Note: the PDK is modified. The flow below ran on IHP SG13G2 with a modified .lib file, in which the cells' delays, pin capacitances and power were randomly rescaled. The results are therefore not those of the original IHP SG13G2. The other PDK files (.lef, .gds, wire RC) are unchanged.

**config.mk**
```make
export PLATFORM = ihp-sg13g2
export DESIGN_NAME = matrix_subtraction_seq
export DESIGN_NICKNAME = d
export VERILOG_FILES = /design/src/rtl/matrix_subtraction_seq.sv
export SDC_FILE = /design/constraint.sdc
export NUM_CORES = 1
export LEC_CHECK = 0
export CORE_ASPECT_RATIO = 0.7
export CORE_MARGIN = 18
export CORE_UTILIZATION = 50
export DETAILED_ROUTE_END_ITERATION = 7
export DONT_BUFFER_PORTS = 1
export LIB_FILES = /design/modified/sg13g2_stdcell_typ_1p20V_25C.lib
export MAX_ROUTING_LAYER = Metal4
export PLACE_DENSITY_LB_ADDON = 0.15
export SYNTH_ARGS = -nofsm -noshare
export SYNTH_HDL_FRONTEND = slang
export SYNTH_SLANG_ARGS = --single-unit
```
**constraint.sdc**
```tcl
create_clock -name clk -period 2.7 [get_ports clk]
set_clock_uncertainty 0.2 [all_clocks]
set_input_delay 0.405 -clock clk [delete_from_list [all_inputs] [get_ports clk]]
set_output_delay 0.405 -clock clk [all_outputs]
set_load 0.005 [all_outputs]
```
**src/rtl/matrix_subtraction_seq.sv**
```systemverilog
// Sequential ROWSxCOLS matrix subtractor: C = A - B, one element per clock.
// Operands are captured on start. Results and per-element borrow flags are
// published together with a one-cycle done pulse.
module matrix_subtraction_seq #(
  parameter int unsigned ELEM_W = 4,
  parameter int unsigned ROWS   = 2,
  parameter int unsigned COLS   = 2,
  // Derived; not meant to be overridden
  localparam int unsigned N     = ROWS * COLS,
  localparam int unsigned BUS_W = N * ELEM_W
) (
  input  logic             clk,
  input  logic             rst,
  input  logic             start,
  input  logic [0:BUS_W-1] A,
  input  logic [0:BUS_W-1] B,
  output logic [0:BUS_W-1] C,
  output logic [0:N-1]     borrow,
  output logic             busy,
  output logic             done
);

  localparam int unsigned CntW = (N > 1) ? $clog2(N) : 1;
  localparam logic [CntW-1:0] LastIdx = CntW'(N - 1);

  typedef enum logic [1:0] {
    StIdle,
    StCompute,
    StDone
  } state_e;

  state_e           state_q, state_d;
  logic [CntW-1:0]  cnt_q, cnt_d;
  logic [0:BUS_W-1] a_q, a_d;
  logic [0:BUS_W-1] b_q, b_d;
  // Scratch results, hidden from the outputs until the operation completes
  logic [0:BUS_W-1] diff_q, diff_d;
  logic [0:N-1]     brw_q, brw_d;
  logic [0:BUS_W-1] c_q, c_d;
  logic [0:N-1]     borrow_q, borrow_d;
  logic             busy_q, busy_d;
  logic             done_q, done_d;

  logic [ELEM_W-1:0] elem_a, elem_b;
  logic [ELEM_W:0]   elem_sub;

  // Select the current element and subtract with one extra bit to expose the borrow
  always_comb begin
    elem_a   = a_q[int'(cnt_q) * ELEM_W +: ELEM_W];
    elem_b   = b_q[int'(cnt_q) * ELEM_W +: ELEM_W];
    elem_sub = {1'b0, elem_a} - {1'b0, elem_b};
  end

  // Next-state and datapath control
  always_comb begin
    state_d  = state_q;
    cnt_d    = cnt_q;
    a_d      = a_q;
    b_d      = b_q;
    diff_d   = diff_q;
    brw_d    = brw_q;
    c_d      = c_q;
    borrow_d = borrow_q;
    busy_d   = busy_q;
    done_d   = 1'b0;

    unique case (state_q)
      StIdle: begin
        if (start) begin
          a_d     = A;
          b_d     = B;
          cnt_d   = '0;
          busy_d  = 1'b1;
          state_d = StCompute;
        end
      end
      StCompute: begin
        diff_d[int'(cnt_q) * ELEM_W +: ELEM_W] = elem_sub[ELEM_W-1:0];
        brw_d[int'(cnt_q)]                     = elem_sub[ELEM_W];
        if (cnt_q == LastIdx) begin
          cnt_d   = '0;
          state_d = StDone;
        end else begin
          cnt_d = cnt_q + 1'b1;
        end
      end
      StDone: begin
        c_d      = diff_q;
        borrow_d = brw_q;
        done_d   = 1'b1;
        busy_d   = 1'b0;
        state_d  = StIdle;
      end
      default: begin
        state_d = StIdle;
        busy_d  = 1'b0;
      end
    endcase
  end

  // State and data registers with asynchronous clear
  always_ff @(posedge clk or posedge rst) begin
    if (rst) begin
      state_q  <= StIdle;
      cnt_q    <= '0;
      a_q      <= '0;
      b_q      <= '0;
      diff_q   <= '0;
      brw_q    <= '0;
      c_q      <= '0;
      borrow_q <= '0;
      busy_q   <= 1'b0;
      done_q   <= 1'b0;
    end else begin
      state_q  <= state_d;
      cnt_q    <= cnt_d;
      a_q      <= a_d;
      b_q      <= b_d;
      diff_q   <= diff_d;
      brw_q    <= brw_d;
      c_q      <= c_d;
      borrow_q <= borrow_d;
      busy_q   <= busy_d;
      done_q   <= done_d;
    end
  end

  // Outputs come straight from registers
  always_comb begin
    C      = c_q;
    borrow = borrow_q;
    busy   = busy_q;
    done   = done_q;
  end

endmodule

```
**ihp-sg13g2_excerpts/config.mk**
```make
# Some lines of ihp-sg13g2/config.mk
# A value set with ?= is a default, which the design's own settings replace.
export DONT_USE_CELLS += \
sg13g2_lgcp_1 \
sg13g2_sighold \
sg13g2_slgcp_1 \
sg13g2_dfrbp_2
export MIN_ROUTING_LAYER    ?= Metal2
export MAX_ROUTING_LAYER    ?= Metal5
```
**ihp-sg13g2_excerpts/tech.lef**
```lef
# Some lines of ihp-sg13g2/lef/sg13g2_tech.lef
LAYER Metal2
  TYPE ROUTING ;
  DIRECTION VERTICAL ;
  PITCH 0.48 ;
  WIDTH 0.20 ;
END Metal2
LAYER Metal3
  TYPE ROUTING ;
  DIRECTION HORIZONTAL ;
  PITCH 0.42 ;
  WIDTH 0.20 ;
END Metal3
LAYER Metal4
  TYPE ROUTING ;
  DIRECTION VERTICAL ;
  PITCH 0.48 ;
  WIDTH 0.20 ;
END Metal4
LAYER Metal5
  TYPE ROUTING ;
  DIRECTION HORIZONTAL ;
  PITCH 0.42 ;
  WIDTH 0.20 ;
END Metal5
# Some lines of ihp-sg13g2/lef/sg13g2_stdcell.lef
SITE CoreSite
  CLASS CORE ;
  SIZE 0.48 BY 3.78 ;
END CoreSite
```
**ihp-sg13g2_excerpts/setRC.tcl**
```tcl
# Some lines of ihp-sg13g2/setRC.tcl
# kohm/um and pF/um, for estimates until the routed wires are extracted.
set_layer_rc -layer Metal2 -resistance 2.53519E-03 -capacitance 1.69121E-04
set_layer_rc -layer Metal3 -resistance 1.54329E-03 -capacitance 1.82832E-04
set_layer_rc -layer Metal4 -resistance 6.31424E-04 -capacitance 1.66454E-04
set_layer_rc -layer Metal5 -resistance 6.84051E-04 -capacitance 8.57431E-05
set_wire_rc -signal -resistance 2.07259E-03 -capacitance 1.73072E-04
set_wire_rc -clock -resistance 2.48603E-03 -capacitance 1.44812E-04
```
**ihp-sg13g2_excerpts/modified/cells.lib**
```liberty
/* modified .lib (not the original values) */
/* An excerpt, not the whole library; the values are the modified ones that the flow read. It holds,
   for a selection of cell families, the type with the most instances after synthesis of run 1. Some
   cells of the worst setup path after synthesis of run 1 are included. Delay tables are given for
   some arcs of that path, cut to the rows and columns near its slews and loads. Of an arc's
   conditions, only those that set its delay on the path are kept. Further tables are examples, with
   their first few index points only. Other cells, attributes and tables are omitted. */
/* /design/modified/sg13g2_stdcell_typ_1p20V_25C.lib (modified) */
library (sg13g2_stdcell_typ_1p20V_25C) {
  delay_model : table_lookup;
  capacitive_load_unit (1,pf);
  leakage_power_unit : "1pW";
  time_unit : "1ns";
  voltage_unit : "1V";
  nom_voltage : 1.2;
  power_lut_template (POWER_7x7ds1) {
    variable_1 : input_transition_time;
    variable_2 : total_output_net_capacitance;
  }
  lu_table_template (TIMING_DELAY_7x7ds1) {
    variable_1 : input_net_transition;
    variable_2 : total_output_net_capacitance;
  }
  power_lut_template (passive_POWER_7x1ds1) {
    variable_1 : input_transition_time;
  }
  cell (sg13g2_a21o_1) {
    area : 12.7008;
    pin (X) {
      direction : "output";
      function : "((A1*A2)+B1)";
      max_capacitance : 0.3;
      timing () {
        related_pin : "A1";
        timing_sense : positive_unate;
        timing_type : combinational;
        when : "!B1";
        cell_fall (TIMING_DELAY_7x7ds1) {
          index_1 ("0.0186, 0.0966");
          index_2 ("0.001, 0.0234, 0.039");
          values ( \
            "0.14817, 0.250629, 0.30812", \
            "0.196282, 0.29983, 0.357605" \
          );
        }
      }
    }
    pin (A1) {
      direction : "input";
      capacitance : 0.00263605;
      rise_capacitance : 0.00262868;
      fall_capacitance : 0.00264343;
    }
    pin (A2) {
      direction : "input";
      capacitance : 0.00272312;
      rise_capacitance : 0.00276585;
      fall_capacitance : 0.00268038;
    }
    pin (B1) {
      direction : "input";
      capacitance : 0.00255268;
      rise_capacitance : 0.00261508;
      fall_capacitance : 0.00249029;
    }
  }
  cell (sg13g2_a21oi_1) {
    area : 9.072;
    cell_leakage_power : 161.413;
    pin (Y) {
      direction : "output";
      function : "!((A1*A2)+B1)";
      max_capacitance : 0.3;
    }
    pin (A1) {
      direction : "input";
      capacitance : 0.0029235;
      rise_capacitance : 0.00289634;
      fall_capacitance : 0.00295066;
    }
    pin (A2) {
      direction : "input";
      capacitance : 0.00295801;
      rise_capacitance : 0.00300295;
      fall_capacitance : 0.00291307;
    }
    pin (B1) {
      direction : "input";
      capacitance : 0.00279194;
      rise_capacitance : 0.00286034;
      fall_capacitance : 0.00272356;
    }
  }
  cell (sg13g2_and2_1) {
    area : 9.072;
    cell_leakage_power : 254.579;
    pin (X) {
      direction : "output";
      function : "(A*B)";
      max_capacitance : 0.3;
      timing () {
        related_pin : "A";
        timing_sense : positive_unate;
        timing_type : combinational;
        cell_rise (TIMING_DELAY_7x7ds1) {
          index_1 ("0.0186, 0.0966, 0.174");
          index_2 ("0.001, 0.0234, 0.039");
          values ( \
            "0.0855238, 0.174256, 0.230633", \
            "0.127048, 0.217036, 0.273315", \
            "0.154298, 0.245352, 0.301922" \
          );
        }
      }
    }
    pin (A) {
      direction : "input";
      capacitance : 0.0020849;
      rise_capacitance : 0.00208638;
      fall_capacitance : 0.00208341;
    }
    pin (B) {
      direction : "input";
      capacitance : 0.00207962;
      rise_capacitance : 0.00212339;
      fall_capacitance : 0.00203585;
    }
  }
  cell (sg13g2_buf_1) {
    area : 7.2576;
    cell_leakage_power : 205.19;
    pin (X) {
      direction : "output";
      function : "A";
      max_capacitance : 0.3;
    }
    pin (A) {
      direction : "input";
      capacitance : 0.00217285;
      rise_capacitance : 0.00220102;
      fall_capacitance : 0.00214469;
    }
  }
  cell (sg13g2_buf_2) {
    area : 9.072;
    pin (X) {
      direction : "output";
      function : "A";
      max_capacitance : 0.6;
      timing () {
        related_pin : "A";
        timing_sense : positive_unate;
        timing_type : combinational;
        cell_fall (TIMING_DELAY_7x7ds1) {
          index_1 ("0.0186, 0.0966");
          index_2 ("0.001, 0.0468");
          values ( \
            "0.0561639, 0.112763", \
            "0.0895424, 0.147337" \
          );
        }
      }
    }
    pin (A) {
      direction : "input";
      capacitance : 0.00251449;
      rise_capacitance : 0.00255648;
      fall_capacitance : 0.0024725;
    }
  }
  cell (sg13g2_dfrbpq_1) {
    area : 48.9888;
    cell_leakage_power : 801.51;
    pin (Q) {
      direction : "output";
      function : "IQ";
      max_capacitance : 0.3;
      timing () {
        related_pin : "CLK";
        timing_sense : non_unate;
        timing_type : rising_edge;
        cell_rise (TIMING_DELAY_7x7ds1) {
          index_1 ("0.0186, 0.0966, 0.174");
          index_2 ("0.001, 0.0234");
          values ( \
            "0.221963, 0.31461", \
            "0.275314, 0.368777", \
            "0.311764, 0.405055" \
          );
        }
      }
    }
    pin (CLK) {
      direction : "input";
      capacitance : 0.00329592;
      rise_capacitance : 0.00353353;
      fall_capacitance : 0.00301871;
      internal_power () {
        rise_power (passive_POWER_7x1ds1) {
          index_1 ("0.0186, 0.0966");
          values ( \
            "0.00839557, 0.00810198" \
          );
        }
      }
    }
    pin (D) {
      direction : "input";
      capacitance : 0.00168935;
      rise_capacitance : 0.00167734;
      fall_capacitance : 0.00170137;
    }
    pin (RESET_B) {
      direction : "input";
      capacitance : 0.00605313;
      rise_capacitance : 0.00606494;
      fall_capacitance : 0.00604327;
    }
    ff (IQ,IQN) {
      clear : "RESET_B'";
      clocked_on : "CLK";
      next_state : "D";
    }
  }
  cell (sg13g2_inv_1) {
    area : 5.4432;
    cell_leakage_power : 106.475;
    pin (Y) {
      direction : "output";
      function : "!(A)";
      max_capacitance : 0.3;
      timing () {
        related_pin : "A";
        timing_sense : negative_unate;
        timing_type : combinational;
        cell_rise (TIMING_DELAY_7x7ds1) {
          index_1 ("0.0186, 0.0966, 0.174");
          index_2 ("0.001, 0.0234");
          values ( \
            "0.0193308, 0.0798031", \
            "0.0374434, 0.119736", \
            "0.0464917, 0.151368" \
          );
        }
      }
    }
    pin (A) {
      direction : "input";
      capacitance : 0.00309685;
      rise_capacitance : 0.00315274;
      fall_capacitance : 0.00304097;
    }
  }
  cell (sg13g2_mux2_1) {
    area : 18.144;
    cell_leakage_power : 266.046;
    pin (X) {
      direction : "output";
      function : "(!S*A0)+(S*A1)";
      max_capacitance : 0.3;
      internal_power () {
        related_pin : "S";
        rise_power (POWER_7x7ds1) {
          index_1 ("0.0186, 0.0966");
          index_2 ("0.001, 0.0234");
          values ( \
            "0.00544606, 0.00567442", \
            "0.00539126, 0.00560804" \
          );
        }
      }
    }
    pin (A0) {
      direction : "input";
      capacitance : 0.00214102;
      rise_capacitance : 0.00217372;
      fall_capacitance : 0.00210832;
    }
    pin (A1) {
      direction : "input";
      capacitance : 0.00222115;
      rise_capacitance : 0.00225371;
      fall_capacitance : 0.00218859;
    }
    pin (S) {
      direction : "input";
      capacitance : 0.00388874;
      rise_capacitance : 0.00392437;
      fall_capacitance : 0.0038531;
    }
  }
  cell (sg13g2_mux4_1) {
    area : 38.1024;
    pin (X) {
      direction : "output";
      function : "(A0*(!S0*!S1))+(A1*(S0*!S1))+(A2*(!S0*S1))+(A3*(S0*S1))";
      max_capacitance : 0.3;
      timing () {
        related_pin : "S0";
        timing_sense : negative_unate;
        timing_type : combinational;
        when : "(A2 * !A3 * S1)";
        cell_fall (TIMING_DELAY_7x7ds1) {
          index_1 ("0.0186, 0.0966");
          index_2 ("0.001, 0.0234, 0.039");
          values ( \
            "0.233802, 0.330935, 0.379206", \
            "0.281314, 0.378277, 0.426678" \
          );
        }
      }
    }
    pin (A0) {
      direction : "input";
      capacitance : 0.00214245;
      rise_capacitance : 0.00217593;
      fall_capacitance : 0.00210897;
    }
    pin (A1) {
      direction : "input";
      capacitance : 0.002125;
      rise_capacitance : 0.00215642;
      fall_capacitance : 0.00209358;
    }
    pin (A2) {
      direction : "input";
      capacitance : 0.00214141;
      rise_capacitance : 0.00217356;
      fall_capacitance : 0.00210926;
    }
    pin (A3) {
      direction : "input";
      capacitance : 0.00218896;
      rise_capacitance : 0.00222021;
      fall_capacitance : 0.00215771;
    }
    pin (S0) {
      direction : "input";
      capacitance : 0.00635156;
      rise_capacitance : 0.00756961;
      fall_capacitance : 0.00513351;
    }
    pin (S1) {
      direction : "input";
      capacitance : 0.0038639;
      rise_capacitance : 0.00390644;
      fall_capacitance : 0.00382136;
    }
  }
  cell (sg13g2_nand2_1) {
    area : 7.2576;
    cell_leakage_power : 93.4324;
    pin (Y) {
      direction : "output";
      function : "!(A*B)";
      max_capacitance : 0.3;
    }
    pin (A) {
      direction : "input";
      capacitance : 0.00251076;
      rise_capacitance : 0.00254705;
      fall_capacitance : 0.00247447;
    }
    pin (B) {
      direction : "input";
      capacitance : 0.00259096;
      rise_capacitance : 0.00269355;
      fall_capacitance : 0.00248837;
    }
  }
  cell (sg13g2_nand2b_2) {
    area : 14.5152;
    pin (Y) {
      direction : "output";
      function : "!(!A_N*B)";
      max_capacitance : 0.6;
      timing () {
        related_pin : "A_N";
        timing_sense : positive_unate;
        timing_type : combinational;
        cell_fall (TIMING_DELAY_7x7ds1) {
          index_1 ("0.0186, 0.0966");
          index_2 ("0.001, 0.0468");
          values ( \
            "0.0791608, 0.176939", \
            "0.115044, 0.213033" \
          );
        }
      }
    }
    pin (A_N) {
      direction : "input";
      capacitance : 0.00191372;
      rise_capacitance : 0.00194192;
      fall_capacitance : 0.00188553;
    }
    pin (B) {
      direction : "input";
      capacitance : 0.00488562;
      rise_capacitance : 0.00496629;
      fall_capacitance : 0.00480496;
    }
  }
  cell (sg13g2_nor2_1) {
    area : 7.2576;
    cell_leakage_power : 89.5574;
    pin (Y) {
      direction : "output";
      function : "!(A+B)";
      max_capacitance : 0.3;
      timing () {
        related_pin : "A";
        timing_sense : negative_unate;
        timing_type : combinational;
        cell_rise (TIMING_DELAY_7x7ds1) {
          index_1 ("0.0186, 0.0966");
          index_2 ("0.001, 0.0234");
          values ( \
            "0.0377531, 0.155625", \
            "0.0590495, 0.183636" \
          );
        }
      }
    }
    pin (A) {
      direction : "input";
      capacitance : 0.00252376;
      rise_capacitance : 0.00250011;
      fall_capacitance : 0.00254742;
    }
    pin (B) {
      direction : "input";
      capacitance : 0.00242282;
      rise_capacitance : 0.002484;
      fall_capacitance : 0.00236163;
    }
  }
  cell (sg13g2_o21ai_1) {
    area : 9.072;
    cell_leakage_power : 163.366;
    pin (Y) {
      direction : "output";
      function : "!((A1+A2)*B1)";
      max_capacitance : 0.3;
      timing () {
        related_pin : "A1";
        timing_sense : negative_unate;
        timing_type : combinational;
        cell_rise (TIMING_DELAY_7x7ds1) {
          index_1 ("0.0186, 0.0966");
          index_2 ("0.001, 0.0234");
          values ( \
            "0.0574837, 0.192319", \
            "0.0819995, 0.220188" \
          );
        }
      }
      internal_power () {
        related_pin : "B1";
        rise_power (POWER_7x7ds1) {
          index_1 ("0.0186, 0.0966, 0.174");
          index_2 ("0.001, 0.0234, 0.039");
          values ( \
            "0.00115651, 0.00150723, 0.00150202", \
            "0.00105178, 0.00134604, 0.00137266", \
            "0.00115304, 0.00124726, 0.00134038" \
          );
        }
      }
    }
    pin (A1) {
      direction : "input";
      capacitance : 0.00374242;
      rise_capacitance : 0.00384524;
      fall_capacitance : 0.0036396;
    }
    pin (A2) {
      direction : "input";
      capacitance : 0.00370807;
      rise_capacitance : 0.00391557;
      fall_capacitance : 0.00350056;
    }
    pin (B1) {
      direction : "input";
      capacitance : 0.00356269;
      rise_capacitance : 0.00366258;
      fall_capacitance : 0.0034628;
    }
  }
  cell (sg13g2_or4_1) {
    area : 14.5152;
    cell_leakage_power : 153.895;
    pin (X) {
      direction : "output";
      function : "(A+B+C+D)";
      max_capacitance : 0.3;
      timing () {
        related_pin : "B";
        timing_sense : positive_unate;
        timing_type : combinational;
        cell_fall (TIMING_DELAY_7x7ds1) {
          index_1 ("0.0186, 0.0966");
          index_2 ("0.001, 0.0234, 0.039");
          values ( \
            "0.244789, 0.362148, 0.417818", \
            "0.280599, 0.39817, 0.454085" \
          );
        }
      }
    }
    pin (A) {
      direction : "input";
      capacitance : 0.0020444;
      rise_capacitance : 0.00205481;
      fall_capacitance : 0.002034;
    }
    pin (B) {
      direction : "input";
      capacitance : 0.00197275;
      rise_capacitance : 0.00200048;
      fall_capacitance : 0.00194503;
    }
    pin (C) {
      direction : "input";
      capacitance : 0.00194687;
      rise_capacitance : 0.00198714;
      fall_capacitance : 0.0019066;
    }
    pin (D) {
      direction : "input";
      capacitance : 0.00188201;
      rise_capacitance : 0.00196439;
      fall_capacitance : 0.00179963;
    }
  }
  cell (sg13g2_xnor2_1) {
    area : 14.5152;
    cell_leakage_power : 183.081;
    pin (Y) {
      direction : "output";
      function : "!(A^B)";
      max_capacitance : 0.3;
      timing () {
        related_pin : "A";
        timing_sense : non_unate;
        timing_type : combinational;
        cell_rise (TIMING_DELAY_7x7ds1) {
          index_1 ("0.0186, 0.0966");
          index_2 ("0.001, 0.0234, 0.039");
          values ( \
            "0.0892096, 0.305721, 0.453209", \
            "0.134378, 0.358476, 0.506562" \
          );
        }
      }
    }
    pin (A) {
      direction : "input";
      capacitance : 0.004385;
      rise_capacitance : 0.00441088;
      fall_capacitance : 0.00435911;
    }
    pin (B) {
      direction : "input";
      capacitance : 0.00396888;
      rise_capacitance : 0.0039855;
      fall_capacitance : 0.00395227;
    }
  }
}
```
# results with the modified .lib
======== Yosys cells after proc, flatten, opt, wreduce, memory -nomap -nowiden ========
Cells that the tools add are included.
cells by class
  add/sub/neg operators ................... 3
  $lt $le $gt $ge ......................... 2
  eq/ne operators ......................... 5
  shift-type cells ........................ 4
  mux-type cells .......................... 13
  bitwise gates (word level) .............. 3
  reductions and logical operators ........ 7
operator list
  kind                                                                           count
  16-bit by 33-bit variable part select with 17-bit output                       2
  33-bit negator with 34-bit output                                              1
  17-bit by 34-bit variable shift with 16-bit output, first input constant       1
  17-bit by 34-bit variable part select with 16-bit output                       1
  4-bit inverter with 33-bit output                                              1
  32-bit by 3-bit >= comparator with 1-bit output, second input constant         1
  32-bit by 1-bit less-than comparator with 1-bit output, second input constant  1
  2-bit inverter with 32-bit output                                              1
  16-bit bitwise mux                                                             1
  2-bit two-way mux                                                              4
  2-bit one-hot mux with 2 select lines                                          2
  2-bit AND reduction                                                            4
  4-bit by 4-bit subtractor with 5-bit output                                    1
  4-bit bitwise mux                                                              1
  2-bit == test, second input constant                                           2
  2-bit != test, second input constant                                           2
  1-bit two-way mux                                                              3
  2-bit by 1-bit adder with 2-bit output, second input constant                  1
  1-bit demux with 2-bit select                                                  1
  2-bit by 1-bit == test with 1-bit output, second input constant                1
  2-bit zero test                                                                1
  1-bit one-hot mux with 2 select lines                                          1
  2-bit nonzero test                                                             1
  1-bit logical AND                                                              1
  1-bit inverter                                                                 1
word-level totals
  flip-flop bits (word level) ............. 78
  bits of input ports ..................... 35
  output and inout port bits .............. 22
  word-level logic and storage cells ...... 47

======== Logic depth before layout (Yosys ltp) ========
Gate-level depths: netlist of run 1.
  word-level depth ........................ 6
  mapped depth ............................ 8

======== Least setup slack after synthesis of run 1 ========
Ideal clock, no wire load.
  path kind ............................... flip-flop to flip-flop
  from .................................... register cnt_q[0]
  to ...................................... register diff_q[4] in the netlist's numbering
  arrival time ............................ 1.336 ns
  slack ................................... 0.995 ns
  stages on the path, launching flop included .. 8
  buffers on the path ..................... 2
  period minus slack after synthesis ...... 1.705 ns
  cells stage by stage .................... dfrbpq_1 > buf_16 > mux4_1 > nand2b_2 > a21o_1 > buf_2 > or4_1 > nand3_1
on the way
  longest elaborated chain between the ends .. 5
RTL lines
  element                                                                             line        RTL
  start: declaration                                                                  33          logic [CntW-1:0] cnt_q, cnt_d;
  start signal: assignment                                                            116         cnt_q <= cnt_d;
  4-bit inverter with 33-bit output (implied by the code) *                           49, 50, 78
  16-bit by 33-bit variable part select with 17-bit output, on equally long branches  49, 50
  4-bit by 4-bit subtractor with 5-bit output                                         51          elem_sub = {1'b0, elem_a} - {1'b0, elem_b};
  17-bit by 34-bit variable part select with 16-bit output                            78          diff_d[int'(cnt_q) * ELEM_W +: ELEM_W] = elem_sub[ELEM_W-1:0];
  16-bit bitwise mux *                                                                78
  end signal: assignment                                                              119         diff_q <= diff_d;
  end: declaration                                                                    37          logic [0:BUS_W-1] diff_q, diff_d;
Every way passes the cells marked *; elsewhere a longest branch is shown, timed or not.
A chain may end at the register's enable or synchronous reset.

======== Worst setup path in the final report of run 1 ========
  from .................................... register cnt_q[0]
  to ...................................... register diff_q[13] in the netlist's numbering
Same word-level chain as after synthesis.

======== The excerpt's cells in the synthesized netlist of run 1 ========
instances and area
  library cell      count  area of all instances (um2)
  dfrbpq_1          78     3821.1
  mux2_1            53     961.6
  o21ai_1           18     163.3
  nand2_1           18     130.6
  nor2_1            12     87.1
  buf_1             10     72.6
  mux4_1            8      304.8
  inv_1             6      32.7
  a21oi_1           5      45.4
  or4_1             4      58.1
  xnor2_1           3      43.5
  a21o_1            3      38.1
  buf_2             2      18.1
  nand2b_2          1      14.5
  and2_1            1      9.1
  other types (12)  38     469.9
  all cells         260    6270.5

======== Slew, load and delay along the worst setup path after synthesis of run 1 ========
Ideal clock, no wire load.
launch
  path kind ............................... flip-flop to flip-flop
  clock arrival at the launching flip-flop .. 0.0000 ns
arcs
  library cell  timing arc  edge in and out  input slew (ns)  load capacitance (pF)  arc delay (ns)  arrival at the output (ns)
  dfrbpq_1      CLK->Q      rise->rise       0.0000           0.0166                 0.2738          0.2738
  buf_16        A->X        rise->rise       0.1096           0.0433                 0.0978          0.3716
  mux4_1        S0->X       rise->fall       0.0265           0.0061                 0.2608          0.6323
  nand2b_2      A_N->Y      fall->fall       0.0576           0.0142                 0.1254          0.7578
  a21o_1        A1->X       fall->fall       0.0591           0.0025                 0.1799          0.9377
  buf_2         A->X        fall->fall       0.0427           0.0217                 0.0923          1.0300
  or4_1         B->X        fall->fall       0.0426           0.0025                 0.2638          1.2938
  nand3_1       B->Y        fall->rise       0.0559           0.0017                 0.0422          1.3359
end of the path
  arrival time ............................ 1.3359 ns
  required time ........................... 2.3314 ns
  slack ................................... 0.9954 ns

# results with the modified .lib
==> results of run 1 <==
[critical path: cells and delay by family, from the launching register on]
kind	cells	cell delay [ns]
DFF	1	0.42
and+or+nand+nor	1	0.08
xor gates and xnor gates	1	0.34
buffers and inverters	1	0.22
AOI/OAI and AO/OA	2	0.30
muxes	1	0.34
[how the worst max path moves through the flow]
stage | from | end
5_1_grt | cnt_q[0] | diff_q[1]
3_3_place_gp | cnt_q[0] | diff_q[1]
2_1_floorplan | rst | C[0]
6_report | cnt_q[0] | diff_q[13]
4_1_cts | cnt_q[0] | diff_q[13]
3_5_place_dp | cnt_q[0] | diff_q[13]
[flip-flops by register name, indices dropped and copies added (netlist names)]
register / cells
state_q: 2
diff_q: 16
a_q: 16
done: 1
busy: 1
C: 16
brw_q: 4
cnt_q: 2
b_q: 16
borrow: 4
[placed cells by master, fill, tap and decap left out, drive strengths merged, types with 2 or more instances in the layout]
| master | netlist | routed |
|---|---|---|
| nor2 | 12 | 12 |
| xor2 | 2 | 2 |
| a21oi | 5 | 5 |
| nand4 | 2 | 2 |
| or4 | 4 | 4 |
| buf | 14 | 45 |
| xnor2 | 3 | 3 |
| a21o | 3 | 3 |
| a221oi | 4 | 4 |
| mux2 | 53 | 53 |
| nor2b | 7 | 7 |
| nor3 | 2 | 2 |
| dfrbpq | 78 | 78 |
| or2 | 4 | 4 |
| nand3 | 8 | 8 |
| nand2 | 18 | 18 |
| mux4 | 8 | 8 |
| nand2b | 7 | 7 |
| inv | 6 | 6 |
| o21ai | 18 | 18 |
[cell type report]
class                      count  area, um^2
fill                         608        5407
sequential                    78        3821
multi-input combinational    162        2235
clock buffer                  19       420.9
timing repair buffer          26       188.7
inverter                       6       32.66
[kinds of logic (layout without fill, tap and decap cells)]
logic type	Yosys count	in the layout
mux	61	61
flops	78	78
buf+inv	20	51
simple gates	65	65
xor+xnor	5	5
compound gates	31	31
[routing by layer]
layer	vias up	track usage, %	share of wire [%]
Metal2	935	13.78	47
Metal5	-	-	0
Metal1	1061	-	-
Metal4	0	0	1.0
Metal3	24	12.06	52
[through the flow]
stage | util (%) | hold slack, ns | setup slack [ns] | instances | instance area (um^2)
after global placement | 51.86 | 0.1538 | 0.6773 | 272 | 6278
final | 55.34 | 0.06706 | 0.6046 | 291 | 6699
after floorplan | - | 0.1385 | 0.1780 | 260 | 6271
after global routing | 55.34 | 0.02650 | 0.3839 | 291 | 6699
after detailed placement | 51.86 | 0.1569 | 0.6068 | 272 | 6278
after CTS | 55.34 | 0.04854 | 0.5922 | 291 | 6699
==> results.py, run 1 <==
metrics = {
    "clocking": {
        "holdBufCountCts": 0,
        "cts_tree": "done",
        "cts-resized-gates": 0,
        "cts-buffers-inserted": 17,
        "cts.sink_count": 78,
        "postCtsSetupRepairBufs": 0,
        "htree_num_levels": 4,
        "clk-insertion-delay-late_ns": 0.30,
        "clockRootBuffer": "buf_4",
        "clockBufferDepth": 2,
        "clk_pin_slew_ns": 0.03,
    },
    "floorplanning": {
        "die_x_um": 169.9,
        "die_y_um": 129.7,
        "fp-row-count": 24,
        "io_pins": 57,
        "die-area_um2": 22030,
        "tap_cells": 0,
        "start_util_pct": 51.80,
        "fp.coreArea_um2": 12110,
    },
    "sta": {
        "final.min_clock_period_ns": 2.095,
        "max_slew_margin_pct": 77.60,
        "finalSetupViolations": 0,
        "grt_setup_unrepaired": "false",
        "hold_violations": 0,
        "drv_fanout": 1,
        "timing.final.crit_share_pct": 77.61,
        "final.setup.tns_ns": 0,
        "fmax_ghz": 0.4772,
        "tightest_slew_ns": 0.5616,
        "slew_viol_final": 0,
    },
    "detailed_routing": {
        "post-route-drc-count": 0,
        "ant_nets": 0,
        "metal2Wirelength_um": 4663,
        "first_iter_violations": 106,
        "via_per_inst": 6.942,
        "drt-wirelength-per-cell_um": 34.31,
        "drt_wl_total_um": 9985,
        "route.metal4.wl_um": 101,
        "vias": 2020,
        "wl_metal3_um": 5220,
        "drt_pass1_iterations": 4,
    },
    "setup_path": {
        "crit_required_ns": 2.61,
        "worstRegToRegCells": 6,
        "crit_arrival_ns": 2.00,
        "critPathSlowestCell": "dfrbpq_1",
        "r2r_slack_ns": 0.60,
        "reg2reg_to": "diff_q[13]",
        "cp_max_fo": 8,
        "worstPathCellList": "buf_1 > mux4_1 > nor2b_2 > o21ai_1 > xnor2_1 > o21ai_1",
        "timing.rr.start": "cnt_q[0]",
        "crit_type": "reg2reg",
        "critPathMostFrequentCell": "o21ai_1",
        "cp-end-kind": "flop",
        "slowest_delay_ns": 0.42,
        "cp-start-kind": "flop",
    },
    "final_layout": {
        "finalNetCount": 326,
        "post_route_cells_drive_above_1_share_pct": 7.904,
        "diodes": 0,
        "syn_to_final_growth_pct": 6.829,
    },
    "run": {
        "max_cap_violations": 0,
    },
    "yosys": {
        "synth_compound_area_share_pct": 5.034,
        "synth_area_leaders": "dfrbpq_1 (61%), mux2_1 (15%), mux4_1 (4.9%)",
        "synthSimpleGateAreaFrac_pct": 9.259,
        "syn_nets": 295,
        "ys_ff_latch": 78,
        "synth_comb_area_leader": "multiplexers",
        "post-synth-top-count-cell": "dfrbpq_1",
        "ys.flop_type": "dfrbpq_1",
        "synth_cell_type_count": 27,
        "syn_inst": 260,
        "synthMuxAreaShare_pct": 20.20,
        "ys_seq_area_share_pct": 60.94,
        "synth_area_um2": 6271,
        "synth-xor-area-share_pct": 1.157,
        "synth_top_area_cell": "dfrbpq_1",
        "ys_warn_count": 1,
        "syn-mean-instance-area_um2": 24.12,
        "yosys.area.top_type_share_pct": 60.94,
        "synthTopCellsByCount": "dfrbpq_1 (78), mux2_1 (53), nand2_1 (18), o21ai_1 (18), nor2_1 (12)",
    },
    "global_routing": {
        "grt_overflow": 0,
        "grt_usage_pct": 8.903,
        "grt_max_degree": 17,
        "antenna_found_initial": 0,
        "grt_pass1_wl_um": 15370,
        "grt_pass1_vias": 2213,
    },
    "placed_design": {
        "gp_congestion": 0.5885,
        "numPortBuffers": 0,
        "dpl.hpwl_um": 7592,
    },
    "outcome": {
        "violations": "fanout limit",
        "status": "complete, but fails checks",
    },
    "hold_path": {
        "hp-class": "in2reg",
        "hp-start": "B[0]",
        "hold_path_depth": 1,
        "hold_end": "b_q[0]",
    },
}
Power of run 1 is left out: the tool's default activity adds up to more than one toggle a clock period on the data nets, which glitch-free logic cannot reach.
==> inputs of run 2 (changes only) <==
--- a/config.mk
+++ b/config.mk
@@ -5,6 +5,7 @@
 export SDC_FILE = /design/constraint.sdc
 export NUM_CORES = 1
 export LEC_CHECK = 0
+export ABC_AREA = 1
 export CORE_ASPECT_RATIO = 0.7
 export CORE_MARGIN = 18
 export CORE_UTILIZATION = 50
==> constraint.sdc (replaced) <==
create_clock -name clk -period 1.9 [get_ports clk]
set_clock_uncertainty 0.2 [all_clocks]
set_input_delay 0.285 -clock clk [delete_from_list [all_inputs] [get_ports clk]]
set_output_delay 0.285 -clock clk [all_outputs]
set_load 0.005 [all_outputs]
# results with the modified .lib
==> results.py, run 2 <==
metrics = {
    "final_layout": {
        "diodes": 0,
        "post_route_cells_drive_above_1_share_pct": 8.642,
        "layout.cells.non_filler": 405,
        "fill_cells": 599,
        "final_common_cell": "dfrbpq_1",
        "most-common-layout-cells": "dfrbpq_1 (78), nand2_1 (64), mux2_1 (34)",
        "fin_util_pct": 60.32,
        "finalNetCount": 440,
        "final_area_um2": 7276,
        "syn_to_final_growth_pct": 16.57,
    },
    "global_routing": {
        "grt-busiest-layer": "Metal2",
        "antenna_found_initial": 0,
        "grt_usage_pct": 9.837,
        "globalRoutemetal4Util_pct": 0.02174,
        "grt_pass1_wl_um": 16620,
        "metal2_usage_pct": 16.07,
        "metal3_usage_pct": 12.46,
        "grt_pass1_vias": 2578,
        "grt_max_degree": 17,
        "grt_overflow": 0,
    },
    "clocking": {
        "clk_pin_slew_ns": 0.03,
        "htree_num_levels": 4,
        "clockRootBuffer": "buf_4",
        "cts-resized-gates": 0,
        "cts-buffers-inserted": 17,
        "postCtsSetupRepairBufs": 0,
        "clk-insertion-delay-late_ns": 0.30,
        "clockBufferDepth": 2,
        "cts_tree": "done",
        "cts.sink_count": 78,
    },
    "sta": {
        "hold_violations": 0,
        "grt_setup_unrepaired": "false",
        "timing.final.crit_share_pct": 90.40,
        "drv_fanout": 1,
        "fmax_ghz": 0.5822,
        "finalWorstSetupSlack_ns": 0.1825,
        "slew_viol_final": 0,
        "finalSetupViolations": 0,
        "max_slew_margin_pct": 84.22,
        "tightest_slew_ns": 0.3957,
        "final.min_clock_period_ns": 1.718,
        "hold_ws_ns": 0.03496,
        "final.setup.tns_ns": 0,
    },
    "floorplanning": {
        "die_x_um": 169.5,
        "io_pins": 57,
        "fp-row-count": 24,
        "start_util_pct": 51.74,
        "fp.coreArea_um2": 12060,
        "die-area_um2": 21950,
        "die_y_um": 129.5,
        "tap_cells": 0,
    },
    "pwr": {
        "power.leakage_nw": 529.9,
        "p_total_mw": 5.392,
        "power.density_nw_per_um2": 741.1,
        "peakVddDrop_mv": 10.78,
    },
    "yosys": {
        "synth_area_leaders": "dfrbpq_1 (61%), mux2_1 (9.9%), nand2_1 (7.4%)",
        "synth_top_area_cell": "dfrbpq_1",
        "syn_nets": 369,
        "synth_compound_area_share_pct": 5.523,
        "ys_warn_count": 1,
        "syn-mean-instance-area_um2": 18.69,
        "synthTopCellsByCount": "dfrbpq_1 (78), nand2_1 (64), inv_1 (34), mux2_1 (34), nor2_1 (32)",
        "synthSimpleGateAreaFrac_pct": 17.44,
        "ys_seq_area_share_pct": 61.22,
        "post-synth-top-count-cell": "dfrbpq_1",
        "synth_comb_area_leader": "simple AND/OR/NAND/NOR gates",
        "ys.flop_type": "dfrbpq_1",
        "yosys.area.top_type_share_pct": 61.22,
        "synthMuxAreaShare_pct": 9.884,
        "synth_cell_type_count": 18,
        "ys_ff_latch": 78,
        "syn_inst": 334,
        "synth-xor-area-share_pct": 0.4651,
        "synth_area_um2": 6242,
    },
    "placed_design": {
        "numPortBuffers": 0,
        "placed_area_um2": 6316,
        "gp_congestion": 0.6339,
        "dp.cells": 353,
        "preCtsSetupSlack_ns": 0.1825,
        "dpl.hpwl_um": 7769,
    },
    "detailed_routing": {
        "post-route-drc-count": 0,
        "ant_nets": 0,
        "first_iter_violations": 95,
        "drt_pass1_iterations": 4,
        "vias": 2305,
        "drt_wl_total_um": 10280,
        "drt-wirelength-per-cell_um": 25.39,
        "via_per_inst": 5.691,
    },
    "setup_path": {
        "critPathSlowestCell": "xnor2_1",
        "r2r_slack_ns": 0.18,
        "worstRegToRegCells": 9,
        "cp_num_buf_inv": 1,
        "cp_max_fo": 7,
        "crit_type": "reg2reg",
        "cp-startpoint": "cnt_q[0]",
        "crit_required_ns": 1.82,
        "crit_family": "simple AND/OR/NAND/NOR gates",
        "timing.rr.start": "cnt_q[0]",
        "cp-start-kind": "flop",
        "reg2reg_to": "diff_q[2]",
        "slowest_delay_ns": 0.34,
        "cp-end-kind": "flop",
        "critPathMostFrequentCell": "nor2_2",
        "crit_arrival_ns": 1.64,
        "crit_cells": 9,
        "worstPathCellList": "buf_1 > nor2_2 > nand2_1 > nand2_1 > nor2_2 > nor2_2 > nand2b_1 > xnor2_1 > o21ai_1",
    },
    "outcome": {
        "violations": "fanout limit",
        "status": "complete, but fails checks",
    },
    "run": {
        "max_cap_violations": 0,
    },
    "hold_path": {
        "hp-class": "in2async",
    },
}
==> run 2: per-layer routing <==
| metal | vias up | wire length (um) | part of all wire (%) |
|---|---|---|---|
| Metal3 | 14 | 5175 | 50 |
| Metal4 | 0 | 39 | 0.38 |
| Metal2 | 1014 | 5068 | 49 |
| Metal5 | - | 0 | 0 |
| Metal1 | 1277 | - | - |
==> run 2: where the power goes <==
group	internal [mW]	total (mW)	switching [mW]
clock	0.663	1.09	0.431
sequential	2.50	2.76	0.262
combinational	0.591	1.54	0.944
==> run 2: worst max-delay path by stage <==
| stage | end |
|---|---|
| final | diff_q[2] |
| after global routing | diff_q[10] |
| after CTS | diff_q[2] |
| after detailed placement | diff_q[6] |
| after global placement | diff_q[10] |
| after floorplan | C[0] |
==> run 2: cell type report <==
cell class / count / area, um^2 / share of cell area (%)
clock buffer: 19 / 420.9 / 5.786
inverter: 36 / 201.4 / 2.768
multi-input combinational: 211 / 2079 / 28.58
sequential: 78 / 3821 / 52.52
timing repair buffer: 61 / 753.0 / 10.35
==> run 2: logic make-up (layout without fill, tap and decap cells) <==
family          Yosys count  in the layout
simple gates            137            137
flops                    78             78
buf+inv                  45            116
compound gates           38             38
mux                      34             34
xor+xnor                  2              2
==> run 2: what timing repair did <==
action | 4_1_cts | 5_1_grt
setup endpoints to repair | 0 | 0
hold buffers | 33 | 0
endpoints found under the hold margin | 35 | 0
==> run 2: worst reg2reg max path, delay by kind of cell, from the launching register on <==
| kind | cells | stage delay [ns] |
|---|---|---|
| simple gates | 6 | 0.48 |
| xor+xnor | 1 | 0.34 |
| buf+inv | 1 | 0.12 |
| flops | 1 | 0.31 |
| compound gates | 1 | 0.10 |
No activity file was read; power rests on OpenSTA's default activity.
==> inputs of run 3 (changes only) <==
--- a/config.mk
+++ b/config.mk
@@ -6,14 +6,15 @@
 export NUM_CORES = 1
 export LEC_CHECK = 0
 export ABC_AREA = 1
-export CORE_ASPECT_RATIO = 0.7
+export CORE_ASPECT_RATIO = 1.2
 export CORE_MARGIN = 18
 export CORE_UTILIZATION = 50
+export CTS_BUF_LIST = sg13g2_buf_4 sg13g2_buf_8
 export DETAILED_ROUTE_END_ITERATION = 7
 export DONT_BUFFER_PORTS = 1
 export LIB_FILES = /design/modified/sg13g2_stdcell_typ_1p20V_25C.lib
 export MAX_ROUTING_LAYER = Metal4
-export PLACE_DENSITY_LB_ADDON = 0.15
+export PLACE_DENSITY_LB_ADDON = 0.3
 export SYNTH_ARGS = -nofsm -noshare
 export SYNTH_HDL_FRONTEND = slang
 export SYNTH_SLANG_ARGS = --single-unit
# results with the modified .lib
==> results.py, run 3 (synthesis gave the netlist of run 2 again) <==
metrics = {
    "clocking": {
        "clockRootBuffer": "buf_4",
        "clk_pin_slew_ns": 0.03,
        "cts-buffers-inserted": 17,
        "htree_num_levels": 4,
        "clk-insertion-delay-late_ns": 0.30,
        "cts_tree": "done",
        "cts.sink_count": 78,
        "clockBufferDepth": 2,
    },
    "global_routing": {
        "antenna_found_initial": 0,
        "grt_pass1_vias": 2416,
        "grt_usage_pct": 9.555,
        "grt_overflow": 0,
        "grt_max_degree": 17,
        "grt_pass1_wl_um": 16030,
    },
    "setup_path": {
        "cp_max_fo": 6,
        "cp-end-kind": "flop",
        "reg2reg_to": "brw_q[1]",
        "worstRegToRegCells": 12,
        "cp-start-kind": "flop",
        "crit_type": "reg2reg",
        "timing.rr.start": "cnt_q[0]",
        "crit_required_ns": 1.84,
        "crit_arrival_ns": 1.61,
        "r2r_slack_ns": 0.22,
    },
    "run": {
        "max_cap_violations": 0,
    },
    "final_layout": {
        "diodes": 0,
        "fill_cells": 619,
        "multi_input_area_um2": 2079,
        "syn_to_final_growth_pct": 16.40,
        "final_common_cell": "dfrbpq_1",
        "fin_util_pct": 59.30,
        "most-common-layout-cells": "dfrbpq_1 (77), nand2_1 (64), mux2_1 (34)",
        "finalNetCount": 439,
        "regArea_um2": 3823,
        "post_route_cells_drive_above_1_share_pct": 8.911,
    },
    "floorplanning": {
        "die_y_um": 158.4,
        "fp-row-count": 32,
        "fp.coreArea_um2": 12250,
        "io_pins": 57,
        "die_x_um": 138.0,
        "die-area_um2": 21860,
        "tap_cells": 0,
        "start_util_pct": 50.95,
    },
    "detailed_routing": {
        "wl_metal3_um": 4161,
        "post-route-drc-count": 0,
        "drt-wirelength-per-cell_um": 24.86,
        "first_iter_violations": 93,
        "drt_wl_total_um": 10040,
        "vias": 2325,
        "drt_pass1_iterations": 4,
        "metal2Wirelength_um": 5836,
        "via_per_inst": 5.755,
        "highest_layer": "Metal4",
        "route.metal4.wl_um": 46,
        "ant_nets": 0,
    },
    "sta": {
        "fmax_ghz": 0.5969,
        "drv_fanout": 1,
        "max_slew_margin_pct": 86.79,
        "final.min_clock_period_ns": 1.675,
        "finalSetupViolations": 0,
        "finalWorstSetupSlack_ns": 0.2248,
        "final.setup.tns_ns": 0,
        "hold_violations": 0,
        "tightest_slew_ns": 0.3312,
        "slew_viol_final": 0,
        "timing.final.crit_share_pct": 88.17,
        "grt_setup_unrepaired": "false",
    },
    "placed_design": {
        "gp_congestion": 0.6340,
        "dpl.hpwl_um": 7442,
        "preCtsSetupSlack_ns": 0.09253,
        "numPortBuffers": 0,
    },
    "outcome": {
        "status": "complete, but fails checks",
        "violations": "fanout limit",
    },
    "pwr": {
        "power.leakage_nw": 548.0,
        "power.density_nw_per_um2": 744.0,
        "peakVddDrop_mv": 11.63,
    },
    "hold_path": {
        "hp-class": "in2async",
    },
}
## run 3: layout make-up
cell class,count,area share (%)
Timing Repair Buffer,60,10.19
Sequential cell,78,52.62
Multi-Input combinational cell,211,28.62
Inverter,36,2.772
Clock buffer,19,5.794
## run 3: per-layer routing
metal	vias to the layer above	track usage [%]
Metal4	0	0
Metal5	-	-
Metal3	10	9.853
Metal2	1032	18.69
Metal1	1283	-
## run 3: critical path, stage by stage, from the launching register on
cell	delay (ns)
dfrbpq_1	0.32
buf_1	0.16
nand2_1	0.18
nor2_1	0.08
nor2_1	0.05
nand2_1	0.05
nor2_2	0.04
o21ai_1	0.11
nand2_1	0.09
nand2_1	0.06
nand2_1	0.08
nand3_1	0.06
nand2_1	0.04
## run 3: worst max-delay path by stage
stage,from,to
floorplan,rst,C[0]
global route,cnt_q[0],diff_q[12]
detailed placement,cnt_q[1],diff_q[14]
CTS,cnt_q[1],diff_q[14]
global placement,cnt_q[1],diff_q[14]
finish,cnt_q[0],brw_q[1]
## run 3: report_power, final
part           switching [mW]  internal (mW)
sequential              0.253           2.50
clock                   0.436          0.663
combinational           0.944          0.606
## run 3: repair_timing
item	CTS	global route
hold endpoints to repair	34	0
endpoints found under the setup margin	0	6
hold buffers	33	0
setup buffers	0	1
gates resized for setup	0	1
## run 3: per-stage QoR
step / cell area, um^2 / std cells / power, mW / hold WS (ns)
detailed placement: 6294 / 351 / 4.260 / 0.1615
global placement: 6294 / 351 / 4.222 / 0.1567
CTS: 7254 / 403 / 5.412 / 0.03224
global route: 7265 / 404 / 5.789 / 0.02333
floorplan: 6243 / 334 / 3.894 / 0.1438
finish: 7265 / 404 / 5.405 / 0.03816
